$ cat src/rtl/texture_pkg.sv
// Shared types and constants for the texture fetch path.
package texture_pkg;

    localparam int TEX_ADDR_W = 17;
    localparam int TEXEL_W    = 32;
    localparam int COORD_W    = 12;

    localparam logic [TEXEL_W-1:0] BORDER_COLOR = 32'h0000_0000;

    typedef logic signed [COORD_W-1:0] tex_coord_t;
    typedef logic [TEX_ADDR_W-1:0]     tex_addr_t;
    typedef logic [TEXEL_W-1:0]        texel_t;

    // Clamp a signed coordinate into [0, lim-1].
    function automatic int clamp_coord(input tex_coord_t c, input int lim);
        int ci;
        ci = int'(c);
        if (ci < 0)
            return 0;
        if (ci >= lim)
            return lim - 1;
        return ci;
    endfunction

endpackage

$ cat src/rtl/tex_fetch_fifo.sv
// First-word-fall-through FIFO holding fetched texels until the consumer takes them.
module tex_fetch_fifo #(
    parameter  int DEPTH = 4,
    parameter  int WIDTH = 41,
    localparam int PW    = $clog2(DEPTH),
    localparam int CW    = PW + 1
) (
    input  logic             clk,
    input  logic             n_rst,
    input  logic             push_i,
    input  logic [WIDTH-1:0] data_i,
    input  logic             pop_i,
    output logic [WIDTH-1:0] data_o,
    output logic [CW-1:0]    count_o,
    output logic             full_o,
    output logic             empty_o
);

    logic [WIDTH-1:0] mem_q [DEPTH];
    logic [PW-1:0]    wr_ptr_q, wr_ptr_d;
    logic [PW-1:0]    rd_ptr_q, rd_ptr_d;
    logic [CW-1:0]    count_q, count_d;

    // Next pointer and occupancy values.
    always_comb begin
        wr_ptr_d = push_i ? wr_ptr_q + PW'(1) : wr_ptr_q;
        rd_ptr_d = pop_i  ? rd_ptr_q + PW'(1) : rd_ptr_q;
        count_d  = count_q;
        case ({push_i, pop_i})
            2'b10:   count_d = count_q + CW'(1);
            2'b01:   count_d = count_q - CW'(1);
            default: count_d = count_q;
        endcase
    end

    // Storage and pointer registers; storage is cleared so the head reads zero after reset.
    always_ff @(posedge clk or negedge n_rst) begin
        if (!n_rst) begin
            wr_ptr_q <= '0;
            rd_ptr_q <= '0;
            count_q  <= '0;
            mem_q    <= '{default: '0};
        end else begin
            wr_ptr_q <= wr_ptr_d;
            rd_ptr_q <= rd_ptr_d;
            count_q  <= count_d;
            if (push_i)
                mem_q[wr_ptr_q] <= data_i;
        end
    end

    assign data_o  = mem_q[rd_ptr_q];
    assign count_o = count_q;
    assign full_o  = (count_q == CW'(DEPTH));
    assign empty_o = (count_q == '0);

endmodule

$ cat src/rtl/texture_fetch_unit.sv
// Texture fetch unit: converts (u,v) requests to RAM addresses, tracks the
// two-stage RAM read pipeline and buffers returned texels with credit flow control.
// Optional feature macro: TEX_CLAMP_EN (clamp out-of-range coordinates instead of
// returning BORDER_COLOR).
module texture_fetch_unit
    import texture_pkg::*;
#(
    parameter int TEX_W    = 320,
    parameter int TEX_H    = 320,
    parameter int TEX_BASE = 0,
    parameter int TAG_W    = 8,
    parameter int DEPTH    = 4
) (
    input  logic             clk,
    input  logic             n_rst,
    input  logic             req_valid,
    output logic             req_ready,
    input  tex_coord_t       req_u,
    input  tex_coord_t       req_v,
    input  logic [TAG_W-1:0] req_tag,
    output tex_addr_t        read_address,
    input  texel_t           ram_q,
    output logic             out_valid,
    input  logic             out_ready,
    output texel_t           out_texel,
    output logic [TAG_W-1:0] out_tag,
    output logic             out_border,
    output logic             busy
);

    localparam int CW = $clog2(DEPTH) + 1;
    localparam int IW = CW + 1;
    localparam int FW = TEXEL_W + TAG_W + 1;

    int               u_c, v_c;
    logic             in_range;
    tex_addr_t        addr_d;
    logic             border_d;
    logic             accept;

    tex_addr_t        read_addr_q;
    logic             s1_valid_q, s1_border_q;
    logic [TAG_W-1:0] s1_tag_q;
    logic             s2_valid_q, s2_border_q;
    logic [TAG_W-1:0] s2_tag_q;

    logic [FW-1:0]    fifo_din, fifo_dout;
    logic [CW-1:0]    fifo_count;
    logic             fifo_full, fifo_empty, pop;
    logic [IW-1:0]    inflight;

    // Address compute: the RAM is always read at the clamped address, border flag only without clamping.
    always_comb begin
        u_c      = clamp_coord(req_u, TEX_W);
        v_c      = clamp_coord(req_v, TEX_H);
        in_range = (u_c == int'(req_u)) && (v_c == int'(req_v));
        addr_d   = tex_addr_t'(TEX_BASE + v_c * TEX_W + u_c);
`ifdef TEX_CLAMP_EN
        border_d = 1'b0;
`else
        border_d = !in_range;
`endif
    end

    assign accept = req_valid && req_ready;

    // S1: register the read address and request sideband; address holds when idle.
    always_ff @(posedge clk or negedge n_rst) begin
        if (!n_rst) begin
            read_addr_q <= '0;
            s1_valid_q  <= 1'b0;
            s1_tag_q    <= '0;
            s1_border_q <= 1'b0;
        end else begin
            s1_valid_q <= accept;
            if (accept) begin
                read_addr_q <= addr_d;
                s1_tag_q    <= req_tag;
                s1_border_q <= border_d;
            end
        end
    end

    // S2: sideband aligned with the RAM output register.
    always_ff @(posedge clk or negedge n_rst) begin
        if (!n_rst) begin
            s2_valid_q  <= 1'b0;
            s2_tag_q    <= '0;
            s2_border_q <= 1'b0;
        end else begin
            s2_valid_q  <= s1_valid_q;
            s2_tag_q    <= s1_tag_q;
            s2_border_q <= s1_border_q;
        end
    end

    assign fifo_din = {(s2_border_q ? BORDER_COLOR : ram_q), s2_tag_q, s2_border_q};
    assign pop      = out_valid && out_ready;

    tex_fetch_fifo #(
        .DEPTH (DEPTH),
        .WIDTH (FW)
    ) u_fifo (
        .clk     (clk),
        .n_rst   (n_rst),
        .push_i  (s2_valid_q),
        .data_i  (fifo_din),
        .pop_i   (pop),
        .data_o  (fifo_dout),
        .count_o (fifo_count),
        .full_o  (fifo_full),
        .empty_o (fifo_empty)
    );

    // Credit invariant: a push into a full FIFO must coincide with a pop.
    always_ff @(posedge clk) begin
        if (n_rst)
            assert (!(fifo_full && s2_valid_q && !pop));
    end

    // Credits count every entry already committed to a FIFO slot; a same-cycle pop is not credited.
    assign inflight  = IW'(fifo_count) + IW'(s1_valid_q) + IW'(s2_valid_q);
    assign req_ready = n_rst && (inflight < IW'(DEPTH));
    assign busy      = (inflight != '0);

    assign read_address                     = read_addr_q;
    assign out_valid                        = !fifo_empty;
    assign {out_texel, out_tag, out_border} = fifo_dout;

endmodule

$ cat config.mk
export PLATFORM = asap7
export DESIGN_NAME = texture_fetch_unit
export DESIGN_NICKNAME = d
export VERILOG_FILES = /design/src/rtl/texture_pkg.sv /design/src/rtl/tex_fetch_fifo.sv /design/src/rtl/texture_fetch_unit.sv
export SDC_FILE = /design/constraint.sdc
export NUM_CORES = 1
export LEC_CHECK = 0
export BUFFER_PORTS_ARGS = -buffer_cell BUFx2_ASAP7_75t_R
export CAP_MARGIN = 40
export CORE_ASPECT_RATIO = 0.7
export CORE_UTILIZATION = 50
export CORNER = TC
export DETAILED_ROUTE_END_ITERATION = 8
export PLACE_DENSITY = 0.71
export SLEW_MARGIN = 5
export SYNTH_ARGS = -nofsm -noshare
export SYNTH_HDL_FRONTEND = slang
export SYNTH_HIERARCHICAL = 1
export SYNTH_MINIMUM_KEEP_SIZE = 0
export SYNTH_SLANG_ARGS = --single-unit
$ cat constraint.sdc
# times in ps, capacitances in fF
create_clock -name clk -period 480 [get_ports clk]
set_clock_uncertainty 10 [all_clocks]
set_input_delay 24 -clock clk [delete_from_list [all_inputs] [get_ports clk]]
set_output_delay 24 -clock clk [all_outputs]
set_load 5 [all_outputs]
**Yosys cells after proc, flatten, opt, wreduce, memory -nomap -nowiden**

Index checks and enable logic that the tools add are counted.

- Logic and storage cells: 66
- Flip-flop bits (word level): 208
- Output and inout bits: 61

- Muxes and demuxes: 20
- $add $sub $neg: 7
- Multipliers: 1
- Bitwise operators: 2
- Reductions and logical operators: 10
- Magnitude comparators: 8
- Eq/ne operators: 4

Operators by type and width:

| kind | number |
|---|---|
| 164-bit bitwise mux | 1 |
| 32-bit 2-to-1 mux | 5 |
| 41-bit 2-to-1 mux | 3 |
| 41-bit binary-select mux with 2-bit select | 1 |
| 41-bit demux with 2-bit select | 1 |
| 32-bit by 12-bit == test with 1-bit output | 2 |
| 32-bit by 4-bit multiplier with 11-bit output (second input constant) | 1 |
| 12-bit by 10-bit greater-or-equal comparator with 1-bit output (second input constant) | 2 |
| 12-bit by 1-bit less-than comparator with 1-bit output (second input constant) | 2 |
| 9-bit 2-to-1 mux | 2 |
| 17-bit adder | 1 |
| 3-bit greater-or-equal comparator (second input constant) | 2 |
| 1-bit 2-to-1 mux | 6 |
| 2-bit NOT with 3-bit output | 2 |
| 3-bit case mux with 2 select lines | 1 |
| 1-bit logical AND | 5 |
| 2-bit by 1-bit adder with 2-bit output (second input constant) | 2 |
| 3-bit by 1-bit adder with 4-bit output | 1 |
| 4-bit by 1-bit adder with 4-bit output | 1 |
| 4-bit by 3-bit less-than comparator with 1-bit output (second input constant) | 1 |
| 4-bit nonzero test | 1 |
| 3-bit by 1-bit adder with 3-bit output (second input constant) | 1 |
| 3-bit zero test | 1 |
| 3-bit by 1-bit less-than comparator with 1-bit output (second input constant) | 1 |
| 5 further kinds | 6 |

**Longest topological paths before layout**

Gate-level depths: netlist of the first run.

- Depth in word-level cells: 8
- Depth in mapped cells: 15
- Depth with buffers taken out: 15

**Modules after synthesis**

The synthesis of the first run kept the hierarchy.

By module, submodules not included:

| module | area each (sq um) | times used | sequential area each (sq um) | cells an instance |
|---|---|---|---|---|
| tex_fetch_fifo | 130.214 | 1 | 64.823 | 881 |
| texture_fetch_unit | 35.590 | 1 | 14.026 | 268 |

**Worst setup path before layout of the first run**

Ideal clock, no wire load.

- Path kind: input to register
- Start: input port req_v[8]
- End: register read_addr_q[15], in the netlist read_address[15]
- Setup slack: 60.5 ps
- Library setup time: 28.3 ps
- Arrival time: 381.2 ps
- Cell stages on the path: 13
- Cell sequence: OAI21x1 -> NAND2x1 -> OA21x2 -> OA21x2 -> FAx1 -> OR4x1 -> INVx1 -> FAx1 -> NOR3x1 -> AND2x2 -> AND2x2 -> AOI211x1 -> AOI221x1

- Word-level cells in the longest chain between the ends: 7
- Elaborated cells on any way between the ends: 10

RTL lines:

| what | RTL line | source |
|---|---|---|
| from (decl) | texture_fetch_unit.sv:19 | `input tex_coord_t req_v,` |
| 12-bit by 10-bit greater-or-equal comparator with 1-bit output | texture_pkg.sv:20 | `if (ci >= lim)` |
| 1-bit 2-to-1 mux (2 in a row) | texture_pkg.sv:20 |  |
| 32-bit 2-to-1 mux | texture_pkg.sv:22 | `return ci;` |
| 32-bit 2-to-1 mux * | texture_pkg.sv:20 |  |
| 32-bit by 4-bit multiplier with 11-bit output * | texture_fetch_unit.sv:57 | `addr_d = tex_addr_t'(TEX_BASE + v_c * TEX_W + u_c);` |
| 17-bit adder * | texture_fetch_unit.sv:57 |  |
| to (signal assigned) | texture_fetch_unit.sv:77 | `read_addr_q <= addr_d;` |
| to (decl) | texture_fetch_unit.sv:41 | `tex_addr_t read_addr_q;` |

Mark *: on every way between the ends. The rest lies on a longest branch, timed or not. The select of a mux whose other input is x is not followed.
A chain may end at the register's enable or synchronous reset.

**Worst setup path after layout of the first run**

- Start: register u_fifo.rd_ptr_q[1]
- End: output port out_texel[11]

- Word-level cells in the longest chain between the ends: 4

RTL lines:

| what | RTL line | source |
|---|---|---|
| from (decl) | tex_fetch_fifo.sv:21 | `logic [PW-1:0] rd_ptr_q, rd_ptr_d;` |
| from (signal assigned) | tex_fetch_fifo.sv:45 | `rd_ptr_q <= rd_ptr_d;` |
| 2-bit NOT with 3-bit output (not written as such) | tex_fetch_fifo.sv:52 | `assign data_o = mem_q[rd_ptr_q];` |
| 41-bit binary-select mux with 2-bit select | tex_fetch_fifo.sv:52 |  |
| 41-bit 2-to-1 mux (not written as such) (2 in a row) | tex_fetch_fifo.sv:52 |  |
| to (decl) | texture_fetch_unit.sv:25 | `output texel_t out_texel,` |

Every way passes these cells. The select of a mux whose other input is x is not followed.

==> qor.txt, run 1 <==
Clock latency on the worst-skew pair: 80 ps
Slew HR: 30.7%
Clock Tree Buf Depth: 3
Critical Path End Type: output port
Remaining DRCs: 0
Nets: 1622
Period utilization: 86.8%
Core area: 328 um2
Die Width: 23.8 um
Number of diodes: 0
Largest net degree at the start of global routing: 172
Worst Path Buf+Inv: 3
Worst r2r src: u_fifo/count_o[0]$_DFFE_PN0P_
Fillers: 1746
Share of cells above drive strength 1: 34.6%
Post-Route Utilization: 58.5%
Drt total wl: 3100 um
Hold Fails Final Rpt: 3
Std-Cell Rows: 56
Most Crowded Layer GR: M2
Die H: 17.2 um
Total CTS buffers: 13
Fin Hold WS: -6.08 ps
CTS Root Cell: BUFx8
Peak supply drop: 4240 uV
Initial core utilization: 50.5%
TNS Setup: 0 ps
Synth warn: 33
RSZ-0062 raised after global routing: false
Slew @ Worst Pin: 222 ps
Failing checks: negative hold slack
Final setup viols: 0
Worst setup path category: reg2out
Via count: 11.2k
Worst-path clk slew: 17 ps
CP Cell Sequence: INVx1, BUFx3, OA211x2, AO21x1, BUFx2
Drt initial violations: 334
Final min period: 417 ps
M4 usage: 1.82%
CP max FO: 32
R2R setup slack: 110 ps
FF-to-FF End: read_address[4]$_DFFE_PN0P_
Drt pass-1 iters: 4
# IOs: 129
Final antenna-violating net count: 0
Post-Synthesis Cells: 1148
M2 Use GR: 22.7%
DP HPWL: 1920 um
Fmax: 2.40 GHz
Worst reg2reg path depth: 9
First-pass GRT wire length: 5010 um
Status: finished with violations
CTS Sinks: 208
Via density: 6.70
Critical path launch point type: flip-flop
PortBufs: 128
H-tree Lvls: 1
Synthesized area: 166 um2
CTS tree: built
All-layer global routing usage: 9.08%
CP max-delay cell: INVx1
Post-CTS setup buffer count: 0
PD cells: 9260 mW/mm2
Synth Area per Inst: 0.144 um2
Die area: 409 um2
Slowest stage delay, CP: 81 ps
CP arrival: 383 ps
CP delay by family, top: buffers and inverters
GR Layer Usage M3: 18.2%
Leak: 144 nW
Final slew viol count: 0
Area Growth Syn to Fin: 15.8%
Max cap viols: 0
GPL Wtd Cong: 0.529
Wire per inst: 1.86 um
Req. time, crit path: 446 ps
Hold Path Class: in2async
Total gr overflow: 0
Vias in the first global route: 10.5k
-- how the worst max path moves through the flow --
stage                                              start                           end  slack [ps]  depth (start not counted)
after floorplan                                 req_v[8]  read_address[15]$_DFFE_PN0P_          61                         13
after global placement                          req_v[9]  read_address[15]$_DFFE_PN0P_          32                         14
after detailed placement                        req_v[9]  read_address[15]$_DFFE_PN0P_          24                         14
after CTS                 u_fifo/rd_ptr_q[1]$_DFFE_PN0P_                 out_texel[21]          58                          5
after global routing      u_fifo/rd_ptr_q[1]$_DFFE_PN0P_                 out_texel[11]          42                          5
final                     u_fifo/rd_ptr_q[1]$_DFFE_PN0P_                 out_texel[11]          63                          5
-- flip-flops by register name (all words and copies together) (netlist names), 2 cells and up --
signal and cells:
u_fifo/count_o 3, s1_tag_q 8, u_fifo/mem_q 164, s2_tag_q 8, read_address 17, u_fifo/wr_ptr_q 2, u_fifo/rd_ptr_q 2
-- through the flow --
stage	hold WS [ps]	setup WS, ps	cells	total power, mW	instance area [um2]
finish	-6.08	63.5	1667	1.78	192
global route	0.229	42.1	1667	1.84	192
CTS	0.189	58.1	1664	1.79	192
detailed placement	29.3	23.6	1538	1.40	179
global placement	28.7	31.8	1538	1.39	179
floorplan	-7.16	60.5	1354	1.29	175
-- cells in the final DEF (no fill, tap or decap), types with 3 or more instances in the layout --
cell / n
BUFx6f: 5
NAND2x1: 50
DFFASRHQNx1: 208
BUFx16f: 10
OR4x1: 6
AND3x1: 14
BUFx2: 237
BUFx8: 4
AOI211x1: 3
XNOR2x2: 15
INVx1: 137
XOR2x2: 6
OR3x1: 7
AO21x1: 151
NOR2x1: 213
BUFx10: 3
OAI21x1: 5
BUFx3: 11
AO21x2: 117
AND2x2: 48
FAx1: 5
OA211x2: 48
OA21x2: 19
TIEHIx1: 208
-- routing by layer --
metal / routed length [um] / vias to the layer above
M6: 0 / 0
M3: 1470 / 643
M1: - / 4267
M2: 1250 / 6137
M5: 104 / 0
M4: 274 / 120
M7: 0 / -
-- power breakdown --
group	leakage, nW	switching (mW)	internal, mW	total (mW)
sequential	31.5	0.0595	0.501	0.561
clock	7.10	0.182	0.191	0.373
combinational	105	0.492	0.352	0.844
-- what timing repair did --
item | in CTS | in global routing
hold buffers | 105 | 3
gates resized for setup | 0 | 0
endpoints found under the hold margin | 187 | 3
-- area by class of cell --
class                           count  area (um2)  area share (%)
Timing Repair Buffer              254        19.3            10.1
Tap cell                          112        3.27            1.70
Tie cell                          208        9.10            4.74
Inverter                          138        6.05            3.15
Clock buffer                       17        4.26            2.22
Multi-Input combinational cell    726        70.6            36.8
Clock inverter                      4       0.452           0.236
Sequential cell                   208        78.8            41.1
-- tightest hold or removal path, cell delays in order --
cell and delay, ps:
BUFx2 14, BUFx5 22, BUFx10 61
No activity file was read; power rests on OpenSTA's default activity.
==> inputs of run 2 (changes only) <==
==> constraint.sdc (replaced) <==
# times in ps, capacitances in fF
create_clock -name clk -period 430 [get_ports clk]
set_clock_uncertainty 10 [all_clocks]
set_input_delay 21.5 -clock clk [delete_from_list [all_inputs] [get_ports clk]]
set_output_delay 21.5 -clock clk [all_outputs]
set_load 5 [all_outputs]
==> run 2 against run 1 <==
  * The run now ends clean
  * Sequential share of layout area is 0.41 points lower
  * Core utilization increased by 0.60 points
  * Total power increased by 11%
  * Critical path depth unchanged
  * Die area unchanged
  * Flip-flop and latch count stayed put
  * Clock power up 5.9%
  * Register-to-register slack lost 47 ps
  * First-iteration DRC count fell by 23%
==> qor.txt, run 2 (synthesis results as in run 1) <==
Most frequent cells in the layout: BUFx2, NOR2x1, DFFASRHQNx1, TIEHIx1, AO21x1
Period utilization: 96.1%
Commonest non-fill, non-tap cell in the layout: BUFx2
All-layer global routing usage: 9.09% (+0.014 points)
CTS tree: built
Total CTS buffers: 13 (unchanged)
Number of diodes: 0 (unchanged)
CTS Root Cell: BUFx8
Post-CTS setup buffer count: 0 (unchanged)
CP max-delay cell: DFFASRHQNx1
Via count: 11.1k (-0.21%)
Final min period: 413 ps
P_int: 1.16 mW (+11%)
Wire per inst: 1.83 um (-1.6%)
Slowest stage delay, CP: 68 ps (-13 ps)
Fmax: 2.42 GHz
Critical Path End Type: output port
Std-Cell Rows: 56 (unchanged)
Clock latency on the worst-skew pair: 78 ps (about the same)
Worst-path clk slew: 16 ps (about the same)
Seq pwr share: 31.6% (about the same)
Die area: 409 um2 (unchanged)
Total gr overflow: 0 (unchanged)
Post-CTS Hold Buffers: 117 (+11%)
Max cap viols: 0 (unchanged)
Slew HR: 30.5% (-0.23 points)
Die H: 17.2 um (unchanged)
Req. time, crit path: 399 ps (-47 ps)
Largest net degree at the start of global routing: 103 (-40%)
Leak: 147 nW (+1.9%)
Hold Fails Final Rpt: 0 (-3)
Initial core utilization: 50.5% (unchanged)
Vias in the first global route: 10.4k (-1.0%)
Status: finished clean
Clock Power Share: 20.0% (-1.0 points)
Via density: 6.61 (-1.3%)
CTS resizes: 0 (unchanged)
Drt pass-1 iters: 4 (unchanged)
R2R setup slack: 63 ps (-47 ps)
Net Sw Frac: 41.4% (+0.17 points)
Die Width: 23.8 um (unchanged)
DP HPWL: 1990 um (+3.6%)
Final slew viol count: 0 (unchanged)
Remaining DRCs: 0 (unchanged)
# IOs: 129 (unchanged)
Peak supply drop: 5230 uV (+23%)
Final setup viols: 0 (unchanged)
Area Growth Syn to Fin: 17.0%
CTS Sinks: 208 (unchanged)
Worst setup path category: reg2out
CP max FO: 102 (+220%)
Fillers: 1715 (-1.8%)
Max FFs per register: 164 (unchanged)
First-pass GRT wire length: 5000 um (-0.32%)
Post-Route Utilization: 59.1% (+0.60 points)
Hold Path Class: in2reg
GPL Wtd Cong: 0.538 (+1.8%)
Clock Tree Buf Depth: 3 (unchanged)
Final antenna-violating net count: 0 (unchanged)
Worst Path Buf+Inv: 2 (-1)
Share of cells above drive strength 1: 35.4% (+0.79 points)
CP arrival: 382 ps (about the same)
Critical path launch point type: flip-flop
RSZ-0062 raised after global routing: false
Core area: 328 um2 (unchanged)
CP Cell Sequence: BUFx10, NAND2x1, OA211x2, AO21x1, BUFx2
Switching power total: 819 uW (+12%)
PortBufs: 128 (unchanged)
Pwr Total: 1.98 mW (+11%)
Drt total wl: 3080 um (-0.48%)
Drt initial violations: 256 (-23%)
Slew @ Worst Pin: 222 ps (+0.749 ps)
TNS Setup: 0 ps (unchanged)
H-tree Lvls: 1 (unchanged)
Largest Register: u_fifo/mem_q
Nets: 1642 (+1.2%)
Fin Hold WS: 3.68 ps (+9.76 ps)
PD cells: 10200 mW/mm2 (+10%)
Logic pwr share: 48.4% (+0.9 points)
CP delay by family, top: buffers and inverters
==> run 2: cell count changes in the layout (fill, tap and decap cells not counted), sizes merged <==
cell  before  now
INV      142  144
BUF      271  288
==> run 2: worst paths after layout <==
check | startpoint | to | depth (start not counted)
max in group asynchronous | n_rst | u_fifo/mem_q[120]$_DFFE_PN0P_ | 6
worst max-delay path | u_fifo/rd_ptr_q[0]$_DFFE_PN0P_ | out_texel[14] | 5
worst min register to register | s1_tag_q[2]$_DFFE_PN0P_ | s2_tag_q[2]$_DFF_PN0_ | 1
worst max register to register | u_fifo/count_o[0]$_DFFE_PN0P_ | read_address[3]$_DFFE_PN0P_ | 9
min in group asynchronous | n_rst | u_fifo/mem_q[135]$_DFFE_PN0P_ | 5
worst min-delay path | req_v[10] | read_address[15]$_DFFE_PN0P_ | 5
==> run 2: metal layers <==
metal / GRT usage [%] / vias to the layer above / share of wire [%] / wire [um]
M1: - / 4307 / - / -
M4: 1.77 / 125 / 9.2 / 283
M2: 23.6 / 6068 / 41 / 1250
M6: 0 / 0 / 0 / 0
M7: 0 / - / 0 / 0
M3: 17.4 / 644 / 46 / 1430
M5: 2.09 / 0 / 3.8 / 117
==> run 2: tightest hold or removal path, cell delays in order <==
cell,delay [ps]
BUFx2,15
NOR2x1,12
AND4x2,27
NAND2x1,16
AOI221x1,14
==> run 2: power by group through the flow <==
stage	sequential (mW)	clock, mW	combinational (mW)
3_5_place_dp	0.635	0	0.930
4_1_cts	0.626	0.400	0.959
6_report	0.626	0.395	0.957
3_3_place_gp	0.635	0	0.924
5_1_grt	0.631	0.416	1.00
2_1_floorplan	0.629	0	0.812
==> run 2: layout make-up <==
type | count | area [um2] | area share (%)
Clock buffer | 14 | 3.81 | 1.96
Multi-Input combinational cell | 726 | 70.6 | 36.4
Tap cell | 112 | 3.27 | 1.68
Sequential cell | 208 | 78.8 | 40.7
Clock inverter | 6 | 0.539 | 0.278
Tie cell | 208 | 9.10 | 4.69
Timing Repair Buffer | 274 | 21.7 | 11.2
Inverter | 138 | 6.05 | 3.12
==> run 2: stage by stage <==
stage	instances	instance area, um2	worst slack [ps]
floorplan	1354	175	13.0
global placement	1547	180	5.52
detailed placement	1548	181	-1.94
CTS	1685	194	45.1
global route	1686	194	16.5
finish	1686	194	16.6
==> inputs of run 3 (changes only) <==
--- a/config.mk
+++ b/config.mk
@@ -12,6 +12,7 @@
 export CORNER = TC
 export DETAILED_ROUTE_END_ITERATION = 8
 export PLACE_DENSITY = 0.71
+export RECOVER_POWER = 25
 export SLEW_MARGIN = 5
 export SYNTH_ARGS = -nofsm -noshare
 export SYNTH_HDL_FRONTEND = slang
==> run 3 against run 2 <==
  * Wire length about the same
  * Non-clock buffer count unchanged
  * Global-route usage unchanged
  * First-iteration DRC count up 3.5%
  * Largest power group unchanged
==> qor.txt, run 3 (synthesis results as in run 1) <==
Status: finished clean
Final antenna-violating net count: 0 (unchanged)
Pwr Total: 1.98 mW (about the same)
Seq. cell area: 78.8 um2 (unchanged)
Remaining DRCs: 0 (unchanged)
Worst setup path endpoint: out_texel[14]
Placed cell count: 1548 (unchanged)
Via count: 11.2k (+0.14%)
Largest Register: u_fifo/mem_q
Slew @ Worst Pin: 234 ps (+11.4 ps)
Post-CTS setup buffer count: 0 (unchanged)
Total gr overflow: 0 (unchanged)
# IOs: 129 (unchanged)
Req. time, crit path: 399 ps (about the same)
GPL Wtd Cong: 0.538 (unchanged)
PD cells: 10200 mW/mm2 (+0.17%)
Most frequent cells in the layout: BUFx2, NOR2x1, DFFASRHQNx1, TIEHIx1, AO21x1
Die area: 409 um2 (unchanged)
Hold Path Class: in2reg
R2R setup slack: 63 ps (about the same)
Hold Fails Final Rpt: 0 (unchanged)
Setup crit start: u_fifo/rd_ptr_q[0]$_DFFE_PN0P_
Final setup viols: 0 (unchanged)
Fmax: 2.39 GHz (-1.2%)
PortBufs: 128 (unchanged)
Number of diodes: 0 (unchanged)
Die Width: 23.8 um (unchanged)
Critical path launch point type: flip-flop
Share of cells above drive strength 1: 35.4% (unchanged)
CP arrival: 387 ps (+5 ps)
Max cap viols: 0 (unchanged)
Via density: 6.62 (+0.14%)
CTS tree: built
Slew HR: 26.9% (-3.6 points)
Worst r2r src: u_fifo/count_o[0]$_DFFE_PN0P_
Multi-input gate area: 70.6 um2 (unchanged)
Worst-path clk slew: 16 ps (about the same)
CTS Root Cell: BUFx8
Non-Filler Instances: 1686 (unchanged)
First-pass GRT wire length: 5000 um (unchanged)
Vias in the first global route: 10.4k (unchanged)
Wire per inst: 1.83 um (about the same)
FF-to-FF End: read_address[3]$_DFFE_PN0P_
Drt total wl: 3080 um (about the same)
Leak: 146 nW (-0.48%)
Clock latency on the worst-skew pair: 78 ps (about the same)
CP max FO: 102 (unchanged)
Final slew viol count: 0 (unchanged)
Worst setup path category: reg2out
Drt pass-1 iters: 6 (+2)
Period utilization: 97.3% (+1.2 points)
CTS Sinks: 208 (unchanged)
Worst reg2reg path depth: 9 (unchanged)
Max FFs per register: 164 (unchanged)
Commonest non-fill, non-tap cell in the layout: BUFx2
Fillers: 1719 (+0.23%)
Peak supply drop: 5220 uV (-0.11%)
Die H: 17.2 um (unchanged)
Initial core utilization: 50.5% (unchanged)
Std-Cell Rows: 56 (unchanged)
H-tree Lvls: 1 (unchanged)
DP HPWL: 1990 um (unchanged)
Core area: 328 um2 (unchanged)
Critical Path End Type: output port
Final min period: 419 ps (+5.12 ps)
Clock Tree Buf Depth: 3 (unchanged)
Hold depth: 4 (-1)
Total CTS buffers: 13 (unchanged)
RSZ-0062 raised after global routing: false
All-layer global routing usage: 9.09% (unchanged)
Area Growth Syn to Fin: 16.7%
Drt initial violations: 265 (+3.5%)
Largest net degree at the start of global routing: 103 (unchanged)
CTS resizes: 0 (unchanged)
Fin Hold WS: 4.10 ps (+0.420 ps)
Nets: 1642 (unchanged)
run 3: cell types whose count changed in the layout (fill, tap and decap cells not counted):
cell	delta
BUFx3	-1
BUFx2	+4
BUFx6f	-1
BUFx16f	-1
BUFx5	-1
run 3: worst min-delay path by stage:
stage                     startpoint                      endpoint
final                       req_v[8]  read_address[16]$_DFFE_PN0P_
after global routing        req_v[8]  read_address[16]$_DFFE_PN0P_
after CTS                  req_v[10]  read_address[15]$_DFFE_PN0P_
after detailed placement       n_rst  u_fifo/mem_q[99]$_DFFE_PN0P_
after global placement         n_rst  u_fifo/mem_q[99]$_DFFE_PN0P_
after floorplan                n_rst   read_address[0]$_DFFE_PN0P_
run 3: layer usage:
metal | up-vias | track usage (%) | part of all wire [%] | wire length, um
M1 | 4307 | - | - | -
M6 | 0 | 0 | 0 | 0
M5 | 0 | 2.09 | 3.8 | 117
M2 | 6070 | 23.6 | 41 | 1250
M4 | 127 | 1.77 | 9.2 | 284
M7 | - | 0 | 0 | 0
M3 | 656 | 17.4 | 46 | 1430
run 3: through the flow:
step	cell area, um2	TNS, ps	util [%]	worst slack [ps]
floorplan	175	0	-	13.0
detailed placement	181	-1.94	55.0	-1.94
finish	193	0	58.9	11.5
global placement	180	0	54.9	5.52
CTS	194	0	59.0	45.1
global route	193	0	58.9	16.5
run 3: power by group:
group          leakage [nW]  switching [mW]  total (mW)  internal [mW]
clock                  6.54           0.202       0.395          0.194
combinational           108           0.552       0.956          0.404
sequential             31.5          0.0661       0.626          0.560
run 3: what timing repair did:
action / in CTS / in global routing
hold buffers: 117 / 0
hold endpoints to repair: 221 / 0
setup endpoints to repair: 0 / 0
run 3: layout make-up:
class	instances	area share, %
clock buffer	14	1.97
tie	208	4.70
multi-input combinational	726	36.5
timing repair buffer	274	11.0
tap	112	1.69
clock inverter	6	0.279
inverter	138	3.13
sequential	208	40.8
run 3: worst max-delay path, cell delays in order, from the launching register on:
cell,delay (ps)
DFFASRHQNx1,68
BUFx10,45
NAND2x1,45
OA211x2,34
AO21x1,19
BUFx2,29
